==> config.mk <==
export PLATFORM = ihp-sg13g2
export DESIGN_NAME = gray4_tracker_flat
export DESIGN_NICKNAME = d
export VERILOG_FILES = /design/src/rtl/gray4_pkg.sv /design/src/rtl/gray4_tracker_if.sv /design/src/rtl/gray4_sync.sv /design/src/rtl/gray4_tracker.sv /design/src/flat_wrapper.sv
export SDC_FILE = /design/constraint.sdc
export NUM_CORES = 1
export LEC_CHECK = 0
export ABC_AREA = 1
export BUFFER_PORTS_ARGS = -buffer_cell sg13g2_buf_4
export CAP_MARGIN = 10
export CORE_MARGIN = 17
export CORE_UTILIZATION = 40
export CTS_BUF_LIST = sg13g2_buf_4 sg13g2_buf_8
export CTS_CLUSTER_DIAMETER = 100
export CTS_CLUSTER_SIZE = 6
export DETAILED_ROUTE_END_ITERATION = 8
export SYNTH_ARGS = -nofsm -noshare
export SYNTH_HDL_FRONTEND = slang
export SYNTH_SLANG_ARGS = --single-unit
==> constraint.sdc <==
create_clock -name CLK -period 3.7 [get_ports CLK]
set_clock_uncertainty 0.1 [all_clocks]
set_input_delay 0.74 -clock CLK [delete_from_list [all_inputs] [get_ports CLK]]
set_output_delay 0.74 -clock CLK [all_outputs]
set_load 0.03 [all_outputs]
==> src/rtl/gray4_pkg.sv <==
// Shared types, constants and gray decode for the 4-bit gray tracker.
package gray4_pkg;

  localparam logic [3:0] STEP_UP = 4'd1;
  localparam logic [3:0] STEP_DN = 4'd15;
  localparam logic [3:0] ZERO4   = 4'd0;

  typedef enum logic [1:0] {
    STEP_NONE,
    STEP_INC,
    STEP_DEC,
    STEP_ERR
  } step_t;

  function automatic logic [3:0] gray2bin4(input logic [3:0] g);
    logic [3:0] b;
    b[3] = g[3];
    for (int i = 2; i >= 0; i--) begin
      b[i] = b[i+1] ^ g[i];
    end
    return b;
  endfunction

endpackage

==> src/rtl/gray4_tracker_if.sv <==
// Bus between a gray-count source/consumer and the tracker.
interface gray4_tracker_if #(
  parameter int POS_W = 16
);
  logic [3:0]       G;
  logic             EN;
  logic             CS;
  logic [3:0]       BIN;
  logic [POS_W-1:0] POS;
  logic             UP;
  logic             DN;
  logic             WRAP;
  logic             ERR;
  logic             ERRP;

  modport master (
    output G, EN, CS,
    input  BIN, POS, UP, DN, WRAP, ERR, ERRP
  );

  modport slave (
    input  G, EN, CS,
    output BIN, POS, UP, DN, WRAP, ERR, ERRP
  );
endinterface

==> src/rtl/gray4_sync.sv <==
// Multi-flop synchroniser for a 4-bit gray count, cleared by CD.
module gray4_sync
  import gray4_pkg::*;
#(
  parameter int STAGES = 2
) (
  input  logic       CLK,
  input  logic       CD,
  input  logic [3:0] d,
  output logic [3:0] q
);

  logic [3:0] ff [STAGES];

  always_ff @(posedge CLK or posedge CD) begin
    if (CD) begin
      for (int i = 0; i < STAGES; i++) begin
        ff[i] <= ZERO4;
      end
    end else begin
      ff[0] <= d;
      for (int i = 1; i < STAGES; i++) begin
        ff[i] <= ff[i-1];
      end
    end
  end

  assign q = ff[STAGES-1];

endmodule

==> src/rtl/gray4_tracker.sv <==
// Gray count receiver: sync, decode, step classify, position accumulate.
module gray4_tracker
  import gray4_pkg::*;
#(
  parameter int POS_W       = 16,
  parameter int SYNC_STAGES = 2
) (
  input logic            CLK,
  input logic            CD,
  gray4_tracker_if.slave bus
);

  logic [3:0]       gs;
  logic [3:0]       nb;
  logic [3:0]       delta;
  logic [3:0]       bin_q;
  logic [POS_W-1:0] pos_q;
  logic             up_q;
  logic             dn_q;
  logic             wrap_q;
  logic             err_q;
  logic             errp_q;
  step_t            step;

  gray4_sync #(
    .STAGES(SYNC_STAGES)
  ) u_sync (
    .CLK (CLK),
    .CD  (CD),
    .d   (bus.G),
    .q   (gs)
  );

  assign nb    = gray2bin4(gs);
  assign delta = nb - bin_q;

  always_comb begin
    step = STEP_ERR;
    unique case (1'b1)
      (delta == ZERO4):   step = STEP_NONE;
      (delta == STEP_UP): step = STEP_INC;
      (delta == STEP_DN): step = STEP_DEC;
      default:            step = STEP_ERR;
    endcase
  end

  // Baseline always tracks nb unless a step is held back (delta 0 is a no-op).
  always_ff @(posedge CLK or posedge CD) begin
    if (CD) begin
      bin_q  <= ZERO4;
      pos_q  <= '0;
      up_q   <= 1'b0;
      dn_q   <= 1'b0;
      wrap_q <= 1'b0;
      err_q  <= 1'b0;
      errp_q <= 1'b0;
    end else begin
      up_q   <= 1'b0;
      dn_q   <= 1'b0;
      wrap_q <= 1'b0;
      errp_q <= 1'b0;
      if (bus.CS) begin
        bin_q <= nb;
        pos_q <= '0;
        err_q <= 1'b0;
      end else if (bus.EN) begin
        unique case (step)
          STEP_INC: begin
            bin_q  <= nb;
            pos_q  <= pos_q + POS_W'(1);
            up_q   <= 1'b1;
            wrap_q <= (bin_q == 4'd15);
          end
          STEP_DEC: begin
            bin_q  <= nb;
            pos_q  <= pos_q - POS_W'(1);
            dn_q   <= 1'b1;
            wrap_q <= (bin_q == ZERO4);
          end
          STEP_ERR: begin
            bin_q  <= nb;
            err_q  <= 1'b1;
            errp_q <= 1'b1;
          end
          default: begin
          end
        endcase
      end else begin
        bin_q <= nb;
      end
    end
  end

  assign bus.BIN  = bin_q;
  assign bus.POS  = pos_q;
  assign bus.UP   = up_q;
  assign bus.DN   = dn_q;
  assign bus.WRAP = wrap_q;
  assign bus.ERR  = err_q;
  assign bus.ERRP = errp_q;

endmodule

==> src/flat_wrapper.sv <==
// flat-port wrapper written by rule: the top's interface ports become plain ports
module gray4_tracker_flat import gray4_pkg::*;
#(
  parameter int POS_W       = 16,
  parameter int SYNC_STAGES = 2
)
  (CLK, CD, bus_G, bus_EN, bus_CS, bus_BIN, bus_POS, bus_UP, bus_DN, bus_WRAP, bus_ERR, bus_ERRP);
  gray4_tracker_if #(.POS_W(POS_W)) bus_i ();
  input logic CLK;
  input logic CD;
  input wire logic [$bits(bus_i.G)-1:0] bus_G;
  input wire logic [$bits(bus_i.EN)-1:0] bus_EN;
  input wire logic [$bits(bus_i.CS)-1:0] bus_CS;
  output wire logic [$bits(bus_i.BIN)-1:0] bus_BIN;
  output wire logic [$bits(bus_i.POS)-1:0] bus_POS;
  output wire logic [$bits(bus_i.UP)-1:0] bus_UP;
  output wire logic [$bits(bus_i.DN)-1:0] bus_DN;
  output wire logic [$bits(bus_i.WRAP)-1:0] bus_WRAP;
  output wire logic [$bits(bus_i.ERR)-1:0] bus_ERR;
  output wire logic [$bits(bus_i.ERRP)-1:0] bus_ERRP;
  assign bus_i.G = bus_G;
  assign bus_i.EN = bus_EN;
  assign bus_i.CS = bus_CS;
  assign bus_BIN = bus_i.BIN;
  assign bus_POS = bus_i.POS;
  assign bus_UP = bus_i.UP;
  assign bus_DN = bus_i.DN;
  assign bus_WRAP = bus_i.WRAP;
  assign bus_ERR = bus_i.ERR;
  assign bus_ERRP = bus_i.ERRP;
  gray4_tracker #(.POS_W(POS_W), .SYNC_STAGES(SYNC_STAGES)) u_core (.CLK(CLK), .CD(CD), .bus(bus_i));
endmodule
==> ihp-sg13g2_excerpts/config.mk <==
# Some lines of ihp-sg13g2/config.mk
# The design's config.mk overrides what is set with ?=.
export DONT_USE_CELLS += \
sg13g2_lgcp_1 \
sg13g2_sighold \
sg13g2_slgcp_1 \
sg13g2_dfrbp_2
export IO_PLACER_V ?= Metal2
export IO_PLACER_H ?= Metal3
export MIN_ROUTING_LAYER    ?= Metal2
export MAX_ROUTING_LAYER    ?= Metal5
==> ihp-sg13g2_excerpts/tech.lef <==
# Some lines of ihp-sg13g2/lef/sg13g2_tech.lef
LAYER Metal1
  TYPE ROUTING ;
  DIRECTION HORIZONTAL ;
  PITCH 0.42 ;
  WIDTH 0.16 ;
END Metal1
LAYER Metal2
  TYPE ROUTING ;
  DIRECTION VERTICAL ;
  PITCH 0.48 ;
  WIDTH 0.20 ;
END Metal2
LAYER Metal3
  TYPE ROUTING ;
  DIRECTION HORIZONTAL ;
  PITCH 0.42 ;
  WIDTH 0.20 ;
END Metal3
LAYER Metal4
  TYPE ROUTING ;
  DIRECTION VERTICAL ;
  PITCH 0.48 ;
  WIDTH 0.20 ;
END Metal4
LAYER Metal5
  TYPE ROUTING ;
  DIRECTION HORIZONTAL ;
  PITCH 0.42 ;
  WIDTH 0.20 ;
END Metal5
# Some lines of ihp-sg13g2/lef/sg13g2_stdcell.lef
SITE CoreSite
  CLASS CORE ;
  SIZE 0.48 BY 3.78 ;
END CoreSite
==> ihp-sg13g2_excerpts/setRC.tcl <==
# Some lines of ihp-sg13g2/setRC.tcl
# Resistance in kohm and capacitance in pF, per um of wire. Final timing uses extracted values instead.
set_layer_rc -layer Metal2 -resistance 2.53519E-03 -capacitance 1.69121E-04
set_layer_rc -layer Metal3 -resistance 1.54329E-03 -capacitance 1.82832E-04
set_layer_rc -layer Metal4 -resistance 6.31424E-04 -capacitance 1.66454E-04
set_layer_rc -layer Metal5 -resistance 6.84051E-04 -capacitance 8.57431E-05
set_wire_rc -signal -resistance 2.07259E-03 -capacitance 1.73072E-04
set_wire_rc -clock -resistance 2.48603E-03 -capacitance 1.44812E-04
==> ihp-sg13g2_excerpts/cells.lib <==
/* Parts of the Liberty data used for synthesis and timing (excerpt, values as in the source). It
   holds, for a selection of cell families, the type with the most total area after synthesis of the
   first run. It also covers part of the worst setup path after layout of the first run. Delay
   tables are given for some arcs of that path, cut to the rows and columns near its slews and
   loads. Everything else is left out. */
/* ihp-sg13g2/lib/sg13g2_stdcell_typ_1p20V_25C.lib */
library (sg13g2_stdcell_typ_1p20V_25C) {
  delay_model : table_lookup;
  capacitive_load_unit (1,pf);
  leakage_power_unit : "1pW";
  time_unit : "1ns";
  voltage_unit : "1V";
  nom_temperature : 25;
  nom_voltage : 1.2;
  operating_conditions (sg13g2_stdcell_typ_1p20V_25C) {
    process : 1;
    temperature : 25;
    voltage : 1.2;
  }
  lu_table_template (TIMING_DELAY_7x7ds1) {
    variable_1 : input_net_transition;
    variable_2 : total_output_net_capacitance;
  }
  cell (sg13g2_dfrbpq_1) {
    area : 48.9888;
    cell_leakage_power : 510.516;
    pin (Q) {
      direction : "output";
      function : "IQ";
      timing () {
        related_pin : "CLK";
        timing_sense : non_unate;
        timing_type : rising_edge;
        cell_rise (TIMING_DELAY_7x7ds1) {
          index_1 ("0.0186, 0.0966");
          index_2 ("0.001, 0.0234, 0.039");
          values ( \
            "0.156312, 0.221556, 0.264872", \
            "0.193883, 0.259702, 0.303134" \
          );
        }
      }
    }
    pin (CLK) {
      direction : "input";
      capacitance : 0.00276968;
    }
    pin (D) {
      direction : "input";
      capacitance : 0.00141962;
    }
    pin (RESET_B) {
      direction : "input";
      capacitance : 0.00508666;
    }
    ff (IQ,IQN) {
      clear : "RESET_B'";
      clocked_on : "CLK";
      next_state : "D";
    }
  }
  cell (sg13g2_nand2_1) {
    area : 7.2576;
    cell_leakage_power : 81.2456;
    pin (Y) {
      direction : "output";
      function : "!(A*B)";
      timing () {
        related_pin : "A";
        timing_sense : negative_unate;
        timing_type : combinational;
        cell_rise (TIMING_DELAY_7x7ds1) {
          index_1 ("0.0186, 0.0966, 0.174");
          index_2 ("0.001, 0.0234, 0.039");
          values ( \
            "0.022718, 0.0868603, 0.130096", \
            "0.0437056, 0.129513, 0.174291", \
            "0.0541793, 0.163308, 0.213434" \
          );
        }
        cell_fall (TIMING_DELAY_7x7ds1) {
          index_1 ("0.0186, 0.0966");
          index_2 ("0.001, 0.0234");
          values ( \
            "0.0301493, 0.124142", \
            "0.0529312, 0.165599" \
          );
        }
      }
    }
    pin (A) {
      direction : "input";
      capacitance : 0.00288593;
    }
    pin (B) {
      direction : "input";
      capacitance : 0.00297812;
    }
  }
  cell (sg13g2_nand2_2) {
    area : 10.8864;
    pin (Y) {
      direction : "output";
      function : "!(A*B)";
      timing () {
        related_pin : "A";
        timing_sense : negative_unate;
        timing_type : combinational;
        cell_rise (TIMING_DELAY_7x7ds1) {
          index_1 ("0.0186, 0.0966, 0.174");
          index_2 ("0.001, 0.0468");
          values ( \
            "0.0204448, 0.0866931", \
            "0.0389719, 0.129352", \
            "0.0479238, 0.162963" \
          );
        }
      }
    }
    pin (A) {
      direction : "input";
      capacitance : 0.00559162;
    }
    pin (B) {
      direction : "input";
      capacitance : 0.00571313;
    }
  }
  cell (sg13g2_nor2_1) {
    area : 7.2576;
    cell_leakage_power : 82.9235;
    pin (Y) {
      direction : "output";
      function : "!(A+B)";
    }
    pin (A) {
      direction : "input";
      capacitance : 0.00304068;
    }
    pin (B) {
      direction : "input";
      capacitance : 0.00291906;
    }
  }
  cell (sg13g2_nor2b_2) {
    area : 12.7008;
    pin (Y) {
      direction : "output";
      function : "!(A+!B_N)";
      timing () {
        related_pin : "A";
        timing_sense : negative_unate;
        timing_type : combinational;
        cell_rise (TIMING_DELAY_7x7ds1) {
          index_1 ("0.0186, 0.0966, 0.174");
          index_2 ("0.001, 0.0468, 0.078");
          values ( \
            "0.0307219, 0.166918, 0.257092", \
            "0.0513053, 0.202243, 0.292557", \
            "0.0617032, 0.235822, 0.327424" \
          );
        }
      }
    }
    pin (A) {
      direction : "input";
      capacitance : 0.00567165;
    }
    pin (B_N) {
      direction : "input";
      capacitance : 0.00268047;
    }
  }
  cell (sg13g2_o21ai_1) {
    area : 9.072;
    cell_leakage_power : 126.64;
    pin (Y) {
      direction : "output";
      function : "!((A1+A2)*B1)";
    }
    pin (A1) {
      direction : "input";
      capacitance : 0.00337155;
    }
    pin (A2) {
      direction : "input";
      capacitance : 0.0033406;
    }
    pin (B1) {
      direction : "input";
      capacitance : 0.00320963;
    }
  }
}
* Cells and area after synthesis of the first run, for the excerpt's cell types
Instances and area:
- dfrbpq_1 | count 33, area of all instances 1616.6 um2
- nand2_1 | count 39, area of all instances 283.0 um2
- o21ai_1 | count 25, area of all instances 226.8 um2
- nor2_1 | count 26, area of all instances 188.7 um2
- nand2_2 | count 15, area of all instances 163.3 um2
- nor2b_2 | count 1, area of all instances 12.7 um2
- types not in the excerpt (20) | count 110, area of all instances 1005.2 um2
- total | count 249, area of all instances 3496.3 um2

* Slew, load and delay along the final worst setup path of the first run
Extracted parasitics: loads include the wires, and delays are computed at the effective capacitance, not at the whole load.
Launch: path type register to register, clock arrival at the launching flip-flop 0.2262 ns
Arc by arc:
- dfrbpq_1 | arc CLK -> Q, edges rise -> rise, input wire delay 0.0000 ns, input transition 0.0383 ns, fanout 4, load 0.0185 pF, arc delay 0.2169 ns, arrival at the output 0.4431 ns
- nand2_1 | arc A -> Y, edges rise -> fall, input wire delay 0.0001 ns, input transition 0.0829 ns, fanout 2, load 0.0100 pF, arc delay 0.0926 ns, arrival at the output 0.5358 ns
- nand3_1 | arc C -> Y, edges fall -> rise, input wire delay 0.0001 ns, input transition 0.0755 ns, fanout 2, load 0.0108 pF, arc delay 0.0861 ns, arrival at the output 0.6220 ns
- nand2_2 | arc B -> Y, edges rise -> fall, input wire delay 0.0001 ns, input transition 0.0699 ns, fanout 4, load 0.0191 pF, arc delay 0.0918 ns, arrival at the output 0.7140 ns
- nand2b_2 | arc B -> Y, edges fall -> rise, input wire delay 0.0002 ns, input transition 0.0700 ns, fanout 3, load 0.0106 pF, arc delay 0.0496 ns, arrival at the output 0.7638 ns
- nand3_1 | arc A -> Y, edges rise -> fall, input wire delay 0.0001 ns, input transition 0.0396 ns, fanout 3, load 0.0160 pF, arc delay 0.1442 ns, arrival at the output 0.9080 ns
- nand2_2 | arc A -> Y, edges fall -> rise, input wire delay 0.0001 ns, input transition 0.1530 ns, fanout 2, load 0.0099 pF, arc delay 0.0666 ns, arrival at the output 0.9746 ns
- nand2_2 | arc A -> Y, edges rise -> fall, input wire delay 0.0001 ns, input transition 0.0525 ns, fanout 2, load 0.0120 pF, arc delay 0.0632 ns, arrival at the output 1.0379 ns
- nand2_2 | arc A -> Y, edges fall -> rise, input wire delay 0.0001 ns, input transition 0.0513 ns, fanout 2, load 0.0086 pF, arc delay 0.0408 ns, arrival at the output 1.0788 ns
- nand2_1 | arc A -> Y, edges rise -> fall, input wire delay 0.0000 ns, input transition 0.0435 ns, fanout 1, load 0.0033 pF, arc delay 0.0477 ns, arrival at the output 1.1265 ns
- nand2_1 | arc A -> Y, edges fall -> rise, input wire delay 0.0000 ns, input transition 0.0350 ns, fanout 2, load 0.0072 pF, arc delay 0.0460 ns, arrival at the output 1.1726 ns
- nand2_1 | arc A -> Y, edges rise -> fall, input wire delay 0.0001 ns, input transition 0.0516 ns, fanout 1, load 0.0061 pF, arc delay 0.0629 ns, arrival at the output 1.2355 ns
- [8 not listed]
- nand2_2 | arc A -> Y, edges fall -> rise, input wire delay 0.0000 ns, input transition 0.0810 ns, fanout 3, load 0.0128 pF, arc delay 0.0572 ns, arrival at the output 2.1496 ns
- nand3_1 | arc A -> Y, edges rise -> fall, input wire delay 0.0001 ns, input transition 0.0456 ns, fanout 1, load 0.0050 pF, arc delay 0.0778 ns, arrival at the output 2.2275 ns
- nand2_1 | arc A -> Y, edges fall -> rise, input wire delay 0.0001 ns, input transition 0.0697 ns, fanout 2, load 0.0104 pF, arc delay 0.0694 ns, arrival at the output 2.2970 ns
- nand2_2 | arc A -> Y, edges rise -> fall, input wire delay 0.0001 ns, input transition 0.0591 ns, fanout 3, load 0.0150 pF, arc delay 0.0724 ns, arrival at the output 2.3696 ns
- nand3_1 | arc A -> Y, edges fall -> rise, input wire delay 0.0001 ns, input transition 0.0669 ns, fanout 2, load 0.0076 pF, arc delay 0.0624 ns, arrival at the output 2.4322 ns
- nand3_1 | arc A -> Y, edges rise -> fall, input wire delay 0.0001 ns, input transition 0.0578 ns, fanout 2, load 0.0103 pF, arc delay 0.1157 ns, arrival at the output 2.5479 ns
- nor2b_2 | arc A -> Y, edges fall -> rise, input wire delay 0.0001 ns, input transition 0.1128 ns, fanout 2, load 0.0122 pF, arc delay 0.0917 ns, arrival at the output 2.6397 ns
- nand2_2 | arc A -> Y, edges rise -> fall, input wire delay 0.0001 ns, input transition 0.0798 ns, fanout 2, load 0.0073 pF, arc delay 0.0601 ns, arrival at the output 2.6999 ns
- nand2_1 | arc A -> Y, edges fall -> rise, input wire delay 0.0001 ns, input transition 0.0436 ns, fanout 1, load 0.0045 pF, arc delay 0.0406 ns, arrival at the output 2.7406 ns
- nand2_1 | arc A -> Y, edges rise -> fall, input wire delay 0.0000 ns, input transition 0.0351 ns, fanout 1, load 0.0056 pF, arc delay 0.0552 ns, arrival at the output 2.7958 ns
- nand3_1 | arc A -> Y, edges fall -> rise, input wire delay 0.0000 ns, input transition 0.0452 ns, fanout 1, load 0.0076 pF, arc delay 0.0543 ns, arrival at the output 2.8501 ns
- nand2_1 | arc A -> Y, edges rise -> fall, input wire delay 0.0001 ns, input transition 0.0750 ns, fanout 1, load 0.0053 pF, arc delay 0.0671 ns, arrival at the output 2.9174 ns
End of the path: arrival 2.9174 ns, required time 3.7116 ns, slack 0.7942 ns

==> results, run 1 <==
- The flow ran to the end, and the final reports show no timing, DRC or antenna violations.
- The congestion estimate from routability-driven global placement came to 0.471.
- After synthesis, the cell types taking the most area are dfrbpq_1 (46%), nand2_1 (8.1%), o21ai_1 (6.5%).
- The number of max-fanout violations in the final report came to 0.
- In the routed layout, each cell is associated on average with a via count of 5.47.
- The number of hold buffers added after CTS was 0.
- Dividing total power by cell area gives a power density of 208 nW/um^2.
- STA puts the critical path data arrival time at 2.92 ns.
- For this run, the total global-route usage over all layers was measured as between 5 and 6%.
- In this design, the stage delay of the slowest critical-path cell is 0.22 ns.
- The number of clock buffers added by TritonCTS is 9.
- The internal reg-to-reg setup slack is 0.79 ns.
- The floorplan has 24 rows.
- The kind of path behind the tightest hold check is register to register.
- Summed over all instances, the cell type with the most area after synthesis is dfrbpq_1.
- The number of gates given a new drive strength after cts is 0.
- Data on the critical path is required at its endpoint by 3.71 ns.
- After clock tree synthesis, the setup repair step added 0 buffers.
- Summed over all nets, the switching power comes to 197 uW.
- The longest clock path from root to sink contains 2 buffers.
- The mean instance size in the synthesized netlist is between 10 and 15 sq um.
- Entering global routing, the biggest net connects 9 pins.
- The total of fill cells in the finished design is 545.
- Hold is met by about 0.095 ns.
- The number of design rule violations left after detail routing is 0.
- The clock latency reported for the late side of the worst-skew pair is 0.23 ns.
- The initial core utilization is approximately two fifths.
- The count of boundary I/O pins is 33.
- The total inserted antenna cells is 0.
- Once detail routing completed, the nets flagged for antenna violations numbered 0.
- The slowest stage of the critical path is the dfrbpq_1 cell.
- The switching share of power is 22.9%.
- Summing all flip-flop and latch instances after layout gives 1620 sq um.
- Setup repair after global routing left no endpoint under its margin.
- The worst setup path is of the register to register kind.
- The net count of the finished layout is 304.
- Cells with a size suffix above 1 make up 21.3% of the layout.
- The synthesis-stage register bit count is 33.
- Synthesis instantiated 26 different standard cells from the library.
- The placed wire-length estimate after detailed placement is approximately 4.5 mm.
- The clock network burns between 20 and 25% of the power.
- The CTS tree is built.
- The combined area of the multi-input logic cells is 1630 sq um.
- Across the run, the number of max-cap violations was 0.
- In this run the tool buffered the top-level ports with 32 buffer cells.
- The sort of element at the end of the critical path is a register.
- The portion of total power attributed to combinational logic is 17.9%.
- The critical path startpoint category is a register.
- The maximum resistive drop on vdd is 1.19 mV.
- The number of search-and-repair iterations in the first detailed-routing pass is 4.
- From bottom edge to top edge, the die measures 127 microns.
- The die outline area is 16,300 sq um.
- The internal portion of the total power is 664 uW.
- The tree is rooted in a buf_4.
- The initial antenna violation count was 0.
- The area growth from synthesis to layout is 18.4%.
- The peak clock frequency supported by timing is 344 MHz.
- The floorplan core area is 8450 sq um.
- The horizontal die dimension is 127 microns.
- In this run, flip-flops and latches consume 60.6% of the power.
- Summed over all layers, the routed wires come to around 5.7 mm.
- The via count of the first global-routing pass is 1,699.
- After detailed routing, the average wire length per cell comes to 19.1 microns.
- The synthesis warning total is 1.
- The total overflow reported by the global router is 0.
- The flow inserted 0 tap cells.
- The top cell type by area accounts for 46.2% of the synthesized area.
- The library cells used most frequently in the layout, excluding fill and tap cells, are buf_4 (41), inv_1 (39), nand2_1 (39).
- The first global-routing pass estimated approximately 9.5 mm of wire.
- The number of nets produced by synthesis is 257.
- The part of the cycle the worst path needs is 78.5%.
- Clock-pin slew was measured on the worst setup and hold paths at 0.04 ns.
- The sum of negative setup slack is 0 ns.
- The synthesized netlist occupies a cell area of 3500 sq um.
- CTS built an H-tree with a depth of 3.
- The commonest non-fill, non-tap cell in the layout is buf_4.
- Along the worst path, the maximum fanout reaches 8.
- The analysis attributes to cell leakage a power of approximately 0.28 uW.
- The post-synthesis instance total is 249.
- Headroom to the max-slew limit came out at 83.0%.
- The DRC violation total after the first TritonRoute iteration is 75.
- The number of sinks handled by clock tree synthesis is 33.
- For this run, the register share of the synthesized area comes to 46.2%.
- The final-report setup violation count is 0.
- The number of vias after detailed routing is 1,645.
- After layout, the minimum clock period comes to roughly 2.9 ns.
- At the pin with the least slew margin, the transition time is 0.426 ns.
- The total count of max-transition violations in the final report was 0.
- The cell that appears most often on the critical path is nand2_2.
- The number of failing hold endpoints at the final stage is 0.
==> worst max-delay path, delay by kind of cell, from the launching register on <==
kind,cells,cell delay [ns]
AND/OR/NAND/NOR,29,2.13
buffers and inverters,2,0.34
flip-flops,1,0.22
==> through the flow <==
step / setup WS (ns) / std cells / instance area (sq um) / util [%] / total power, uW
2_1_floorplan: 1.36 / 249 / 3500 / - / 635
3_3_place_gp: 0.930 / 285 / 3970 / 47.0 / 681
3_5_place_dp: 0.868 / 285 / 3970 / 47.0 / 683
4_1_cts: 0.839 / 301 / 4140 / 49.0 / 869
5_1_grt: 0.493 / 301 / 4140 / 49.0 / 902
6_report: 0.794 / 301 / 4140 / 49.0 / 861
==> routing by layer <==
layer,track usage [%],up-vias,routed length (microns)
Metal1,-,920,-
Metal4,0,0,111
Metal3,8.41,26,2580
Metal5,0,-,0
Metal2,13.6,699,3050
==> power groups by stage <==
stage	clock, uW	combinational, uW	sequential, uW
2_1_floorplan	0	91.5	543
3_3_place_gp	0	154	527
3_5_place_dp	0	155	527
4_1_cts	191	156	522
5_1_grt	207	171	524
6_report	185	154	522
==> layout make-up <==
class | count | share of cell area, %
multi-input cells | 176 | 39.4
clock inverters | 7 | 0.920
clock buffers | 9 | 3.16
inverters | 34 | 4.56
repair buffers | 42 | 13.0
flip-flops and latches | 33 | 39.0
==> registers in the layout (all words and copies together) (netlist names) <==
name	flops
u_core.u_sync.q	4
u_core.bus.ERRP	1
u_core.bus.ERR	1
u_core.bus.UP	1
u_core.bus.WRAP	1
u_core.bus.DN	1
u_core.bus.POS	16
u_core.u_sync.ff	4
u_core.bus.BIN	4
==> cell usage after synthesis <==
cell and number:
a21o_1 4, a21oi_1 11, a21oi_2 1, and2_1 1, buf_1 4, buf_2 1, buf_8 1, dfrbpq_1 33
inv_1 32, inv_2 2, nand2_1 39, nand2_2 15, nand2b_1 3, nand2b_2 1, nand3_1 19, nand3b_1 4
nand4_1 1, nor2_1 26, nor2_2 3, nor2b_1 5, nor2b_2 1, nor3_1 3, nor4_1 1, o21ai_1 25
xnor2_1 11, xor2_1 2
==> path summary, 6_finish.rpt <==
check	from	endpoint	cells past startpoint
max	u_core.u_sync.q[3]	u_core.bus.POS[15]	31
max reg2reg	u_core.u_sync.q[3]	u_core.bus.POS[15]	31
max in group asynchronous	CD	u_core.bus.ERRP	5
min in group asynchronous	CD	u_core.bus.POS[2]	2
min	u_core.u_sync.ff[5]	u_core.u_sync.q[1]	0
min reg2reg	u_core.u_sync.ff[5]	u_core.u_sync.q[1]	0
==> cell families (layout without fill, tap and decap cells) <==
family | Yosys count | count (layout) | share of synthesized area [%]
AO/OA/AOI/OAI | 41 | 41 | 11.2
XOR/XNOR | 13 | 13 | 5.40
AND/OR/NAND/NOR | 122 | 122 | 30.0
buffers and inverters | 40 | 92 | 7.16
flip-flops | 33 | 33 | 46.2
Note: power is estimated with default switching activity, not from simulation.
==> run 2: changes to the inputs <==
Clock period 3.7 ns to 2.9 ns, I/O delays scaled along.
==> run 2 against run 1 <==
  * Power increased by 28%
  * Non-clock buffer count rose by 3
  * Hold slack worse by 0.00061 ns
  * Largest cell class unchanged
  * Critical path type unchanged
  * Largest power group unchanged
  * Cell count rose by 1.0%
==> results, run 2 (same netlist as run 1, synthesis figures left out) <==
- The flow ran to the end, and the final reports show no timing, DRC or antenna violations.
- The total count of max-transition violations in the final report was 0 (unchanged).
- The tree is rooted in a buf_4.
- The number of max-fanout violations in the final report is 0 (unchanged).
- STA classifies the critical path startpoint as a register.
- The kind of path behind the tightest hold check is register to register.
- The start-to-end type of the worst setup path is register to register.
- The count of port buffers added during placement came to 32 (unchanged).
- The number of H-tree levels is 3 (unchanged).
- The ratio of cells with drive above 1 in the final layout was 22.0% (+0.78 points).
- The final-report setup violation count is 0 (unchanged).
- The DRC violation total after the first TritonRoute iteration came to 29 (-61%).
- The number of vias after detailed routing is 1,616 (-1.8%).
- The data required time at the worst endpoint is 2.90 ns (-0.81 ns).
- The number of failing hold endpoints at the final stage came to 0 (unchanged).
- The combined area of the multi-input logic cells is 1630 sq um (+0.22%).
- The routed length on Metal2 is 3.19 mm (+4.8%).
- The largest incremental delay on the critical path is 0.19 ns (-0.03 ns).
- The routed wire length was 5.86 mm (+2.2%).
- The flip-flop count of the largest register after layout was 16 (unchanged).
- The critical path data arrival time was 2.61 ns (-0.31 ns).
- The die outline height was 127 microns (unchanged).
- The shortest period the worst path allows is 2.62 ns (-0.291 ns).
- The clock latency reported for the late side of the worst-skew pair is 0.22 ns (about the same).
- The floorplan core area came to 8450 sq um (unchanged).
- The post-detailed-route count of antenna-violating nets was 0 (unchanged).
- The clock slew at the register clock pins of the worst setup and hold paths is 0.04 ns (about the same).
- The total of fill cells in the finished design is 516 (-5.3%).
- The CTS tree is built.
- The buffer levels on the longest clock path is 2 (unchanged).
- The number of CTS-inserted buffers came to 9 (unchanged).
- The leakage power summed over all cells is 0.288 uW (+1.3%).
- The pin count of the biggest net entering global routing came to 9 (unchanged).
- The number of violations of the max-capacitance limit came to 0 (unchanged).
- The well tap count is 0 (unchanged).
- The slowest stage of the critical path is the dfrbpq_1 cell.
- The top fanout value on the critical path came to 7 (-1).
- The maximum resistive drop on vdd came to 2.59 mV (+120%).
- The amount of wire on Metal4 after detailed routing is 10 microns (-91%).
- The initial antenna violation count is 0 (unchanged).
- The area growth from synthesis to layout is 19.4%.
- The commonest non-fill, non-tap cell in the layout is buf_4.
- The number of design rule violations left after detail routing was 0 (unchanged).
- The overall track demand over capacity in global routing is 5.38% (+0.025 points).
- The sum of negative setup slack was 0 ns (unchanged).
- The horizontal die dimension is 127 microns (unchanged).
- The area taken by flip-flops and latches came to 1620 sq um (+0.11%).
- The worst hold slack after final layout is 0.0946 ns (-0.000607 ns).
- The actual slew at the worst max-slew pin is 0.239 ns (-0.186 ns).
- The placed wire-length estimate after detailed placement was 4.53 mm (+1.5%).
- The row count came to 24 (unchanged).
- The number of nets in the layout is 307 (+0.99%).
- The internal reg-to-reg setup slack is 0.28 ns (-0.51 ns).
- The count of boundary I/O pins is 33 (unchanged).
- The worst-case headroom to the max-slew limit came to 90.5% (+7.4 points).
- The part of the cycle the worst path needs is 90.2% (+12 points).
- The number of sinks handled by clock tree synthesis is 33 (unchanged).
- The post-detailed-route wirelength per cell is 19.3 microns (+1.2%).
- The library cells used most frequently in the layout, excluding fill and tap cells, are buf_4 (42), inv_1 (39), nand2_1 (38).
- The number of search-and-repair iterations in the first detailed-routing pass came to 4 (unchanged).
- The total overflow reported by the global router is 0 (unchanged).
- The power density over the cells is 264 nW/um^2 (+27%).
- The final weighted congestion of routability-driven global placement came to 0.472 (+0.34%).
- The die outline area is 16,300 sq um (unchanged).
- The peak clock frequency supported by timing is 382 MHz (+11%).
- The initial core utilization was 41.4% (unchanged).
- The via count of the first global-routing pass is 1,683 (-0.94%).
- The worst setup path is captured at a register.
- The Metal3 layer wire length in the routed design is 2.65 mm (+2.9%).
- The wire length of the first global-routing pass is 9.65 mm (+1.4%).
- The total inserted antenna cells is 0 (unchanged).
- The routed via count divided by cell count was 5.32 (-2.7%).
- The cts-stage hold buffer count is 0 (unchanged).
- The cell that appears most often on the critical path is nand2_2.
-- run 2: cell count changes in the layout (fill, tap and decap cells not counted) --
cell and change:
dfrbpq_1 -1, buf_1 +2, buf_4 +1, nand2_1 -1, dfrbpq_2 +1, nand2_2 +1
-- run 2: layout make-up --
| cell class | count | area share, % |
|---|---|---|
| timing repair buffer | 45 | 13.6 |
| sequential | 33 | 38.8 |
| clock inverter | 7 | 0.913 |
| inverter | 34 | 4.52 |
| multi-input combinational | 176 | 39.1 |
| clock buffer | 9 | 3.13 |
-- run 2: final timing paths --
path / start / end / depth (start not counted)
worst max-delay path: u_core.u_sync.q[2] / u_core.bus.POS[13] / 31
worst min-delay path: u_core.u_sync.ff[5] / u_core.u_sync.q[1] / 0
worst max register to register: u_core.u_sync.q[2] / u_core.bus.POS[13] / 31
worst min register to register: u_core.u_sync.ff[5] / u_core.u_sync.q[1] / 0
max in group asynchronous: CD / u_core.u_sync.ff[4] / 4
min in group asynchronous: CD / u_core.bus.POS[3] / 2
-- run 2: stage by stage --
step                      power [uW]  cells  setup slack [ns]  area [sq um]  utilization [%]
after floorplan                  810    249             0.563          3500                -
after global placement           869    285             0.302          3980             47.1
after detailed placement         874    285             0.248          3980             47.1
after CTS                       1110    301             0.223          4150             49.1
after global routing            1160    304          -0.00163          4170             49.4
final                           1100    304             0.285          4170             49.4
-- run 2: critical path: cells and delay by family (launching register included) --
kind / cells / cell delay (ns)
compound gates: 2 / 0.12
simple gates: 26 / 1.85
flops: 1 / 0.19
buf+inv: 3 / 0.22
-- run 2: what timing repair did --
action / 4_1_cts / 5_1_grt
setup endpoints to repair: 0 / 3
gates resized for setup: 0 / 2
setup buffers: 0 / 3
-- run 2: layer usage --
metal   up-vias  share of wire, %  GRT usage [%]
Metal1      926                 -              -
Metal2      680                54           12.9
Metal3        8                45           9.01
Metal4        2              0.17              0
Metal5        -              0.12              0
-- run 2: power breakdown --
part	internal [uW]	total [uW]	switching (uW)
sequential	649	667	18.1
combinational	79.5	200	121
clock	121	234	113
total	849	1100	252
==> run 3: changes to the inputs <==
Settings changed: GPL_TIMING_DRIVEN set to 0.
==> run 3 against run 2 <==
  * Power grew 2.3%
  * Flip-flop and latch count is the same
  * Critical endpoint is now u_core.bus.POS[15]
  * Count of clock-buffer cells in the layout is the same
  * Sequential share of layout area shrank 2.1 points
  * Critical path type unchanged
  * Setup slack lost 0.15 ns
  * Non-clock buffer count grew 26
  * Die area is the same
  * Core utilization grew 2.9 points
  * Via count grew 14%
  * Cell count grew 8.6%
  * Register-to-register slack lost 0.15 ns
==> results, run 3 (same netlist as run 1, synthesis figures left out) <==
- The data required time at the worst endpoint is 2.92 ns (+0.02 ns).
- The worst-case headroom to the max-slew limit came to 89.9% (-0.59 points).
- The amount of wire on Metal4 after detailed routing is 248 microns (+2400%).
- The pin count of the biggest net entering global routing is 9 (unchanged).
- The post-detailed-route count of antenna-violating nets is 0 (unchanged).
- The start-to-end type of the worst setup path is register to register.
- The worst setup path is launched from a register.
- The flow ran to the end, and the final reports show no timing, DRC or antenna violations.
- The number of search-and-repair iterations in the first detailed-routing pass is 4 (unchanged).
- The worst min-delay path endpoint is u_core.u_sync.q[1].
- The die outline area is 16,300 sq um (unchanged).
- The tightest min-delay check is of the register to register type.
- The wire length of the first global-routing pass is 10.1 mm (+4.4%).
- The floorplan core area came to 8450 sq um (unchanged).
- The routed length on Metal2 is 3.53 mm (+11%).
- The sum of negative setup slack was 0 ns (unchanged).
- The number of CTS-inserted buffers is 9 (unchanged).
- The total count of max-transition violations in the final report is 0 (unchanged).
- The number of sinks handled by clock tree synthesis is 33 (unchanged).
- The flip-flop count of the largest register after layout is 16 (unchanged).
- The actual slew at the worst max-slew pin was 0.254 ns (+0.0147 ns).
- Leaving out fill and tap cells, the most frequent cell in the layout is buf_4.
- The worst hold path begins at u_core.u_sync.ff[5].
- The worst hold slack after final layout came to 0.0948 ns (+0.000201 ns).
- The placed wire-length estimate after detailed placement was 4.76 mm (+5.1%).
- The number of design rule violations left after detail routing is 0 (unchanged).
- The post-detailed-route wirelength per cell is 20.2 microns (+5.0%).
- Setup repair after global routing could not meet its margin everywhere.
- The routed via count divided by cell count is 5.57 (+4.8%).
- The shortest period the worst path allows is 2.77 ns (+0.151 ns).
- The clock slew at the register clock pins of the worst setup and hold paths was 0.04 ns (about the same).
- The total inserted antenna cells is 0 (unchanged).
- The power density over the cells was 255 nW/um^2 (-3.4%).
- Compared with the post-synthesis result, the final layout area differs by 26.5%.
- In the layout the commonest cells are buf_4 (41), nand2_1 (37), inv_1 (37).
- The post-route core utilization came to 52.3% (+2.9 points).
- The initial core utilization is 41.4% (unchanged).
- The count of boundary I/O pins was 33 (unchanged).
- The root cell of the clock tree is buf_4.
- The total of fill cells in the finished design was 499 (-3.3%).
- The well tap count is 0 (unchanged).
- The startpoint identified for the worst register-to-register timing path is u_core.u_sync.q[3].
- The number of failing hold endpoints at the final stage is 0 (unchanged).
- The Metal3 layer wire length in the routed design is 2.90 mm (+9.2%).
- The final weighted congestion of routability-driven global placement is 0.471 (-0.19%).
- The number of violations of the max-capacitance limit was 0 (unchanged).
- The internal reg-to-reg setup slack was 0.13 ns (-0.15 ns).
- The cts-stage hold buffer count came to 0 (unchanged).
- The CTS tree is built.
- The part of the cycle the worst path needs was 95.4% (+5.2 points).
- The ratio of cells with drive above 1 in the final layout is 22.1% (+0.082 points).
- The top fanout value on the critical path is 6 (-1).
- The horizontal die dimension is 127 microns (unchanged).
- The number of max-fanout violations in the final report was 0 (unchanged).
- The number of vias after detailed routing was 1,839 (+14%).
- The die outline height is 127 microns (unchanged).
- The total overflow reported by the global router is 0 (unchanged).
- The DRC violation total after the first TritonRoute iteration came to 112 (+290%).
- The destination of the worst register-to-register timing path is u_core.bus.POS[15].
- The largest incremental delay on the critical path came to 0.21 ns (+0.02 ns).
- The count of port buffers added during placement is 32 (unchanged).
- The number of H-tree levels is 3 (unchanged).
- The worst-case setup margin in the final layout is 0.134 ns (-0.151 ns).
- The peak clock frequency supported by timing is 362 MHz (-5.5%).
- The number of cells on the worst hold path is 0 (unchanged).
- The maximum resistive drop on vdd is 4.45 mV (+71%).
- The overall track demand over capacity in global routing is 5.63% (+0.25 points).
- The buffer levels on the longest clock path is 2 (unchanged).
- The most repeated library cell on the critical path is nand2_2.
- For this design, the slowest cell found on the critical path is dfrbpq_2.
- The worst reg-to-reg path cell count was 32 (+3.2%).
- The critical path data arrival time is 2.78 ns (+0.17 ns).
- The sort of element at the end of the critical path is a register.
- The setup slack at placement was 0.0562 ns (-0.192 ns).
- The row count was 24 (unchanged).
- The leakage power summed over all cells was 0.277 uW (-3.8%).
- The routed wire length is 6.68 mm (+14%).
- The clock latency reported for the late side of the worst-skew pair was 0.23 ns (about the same).
- The number of nets in the layout is 333 (+8.5%).
- The via count of the first global-routing pass came to 1,698 (+0.89%).
- The initial antenna violation count is 0 (unchanged).
- The final-report setup violation count was 0 (unchanged).
[run 3: layer usage]
metal / vias to the layer above / GRT usage [%] / share of wire, %
Metal5: - / 0 / 0.075
Metal4: 2 / 0 / 3.7
Metal3: 56 / 8.92 / 43
Metal2: 806 / 14.2 / 53
Metal1: 975 / - / -
[run 3: layout make-up]
type | instances | area [sq um] | share of cell area, %
inverters | 34 | 192 | 4.35
multi-input cells | 176 | 1640 | 37.0
flip-flops and latches | 33 | 1620 | 36.6
clock inverters | 7 | 38.1 | 0.862
clock buffers | 9 | 131 | 2.95
plain buffers | 6 | 61.7 | 1.40
repair buffers | 65 | 742 | 16.8
[run 3: worst max-delay path, delay by kind of cell (launching register included)]
family                 cells  cell delay [ns]
XOR/XNOR                   1             0.15
flip-flops                 1             0.21
AO/OA/AOI/OAI              1             0.04
AND/OR/NAND/NOR           26             1.91
buffers and inverters      4             0.25
[run 3: power by group]
group          switching (uW)  total [uW]  internal, uW
Combinational             129         224          94.5
Clock                     115         236           121
Sequential               18.0         667           649
Total                     262        1130           865
[run 3: timing repair]
action / 4_1_cts / 5_1_grt
gates resized for setup: 0 / 10
endpoints found under the hold margin: 0 / 0
setup buffers: 0 / 23
setup endpoints to repair: 0 / 6
[run 3: per-stage QoR]
stage	total power, uW	area [sq um]	cells
3_5_place_dp	878	4030	291
5_1_grt	1180	4420	330
3_3_place_gp	871	3960	281
2_1_floorplan	810	3500	249
6_report	1130	4420	330
4_1_cts	1120	4200	307
[run 3: how the worst max path moves through the flow]
stage	start	to	slack, ns	cells past startpoint
after detailed placement	u_core.u_sync.q[3]	u_core.bus.POS[13]	0.06	30
after floorplan	u_core.u_sync.q[3]	u_core.bus.POS[13]	0.56	28
final	u_core.u_sync.q[3]	u_core.bus.POS[15]	0.13	32
after global routing	u_core.u_sync.q[3]	u_core.bus.POS[13]	-0.13	32
after global placement	u_core.u_sync.q[3]	u_core.bus.POS[14]	0.33	29
after CTS	u_core.u_sync.q[3]	u_core.bus.POS[14]	0.03	30
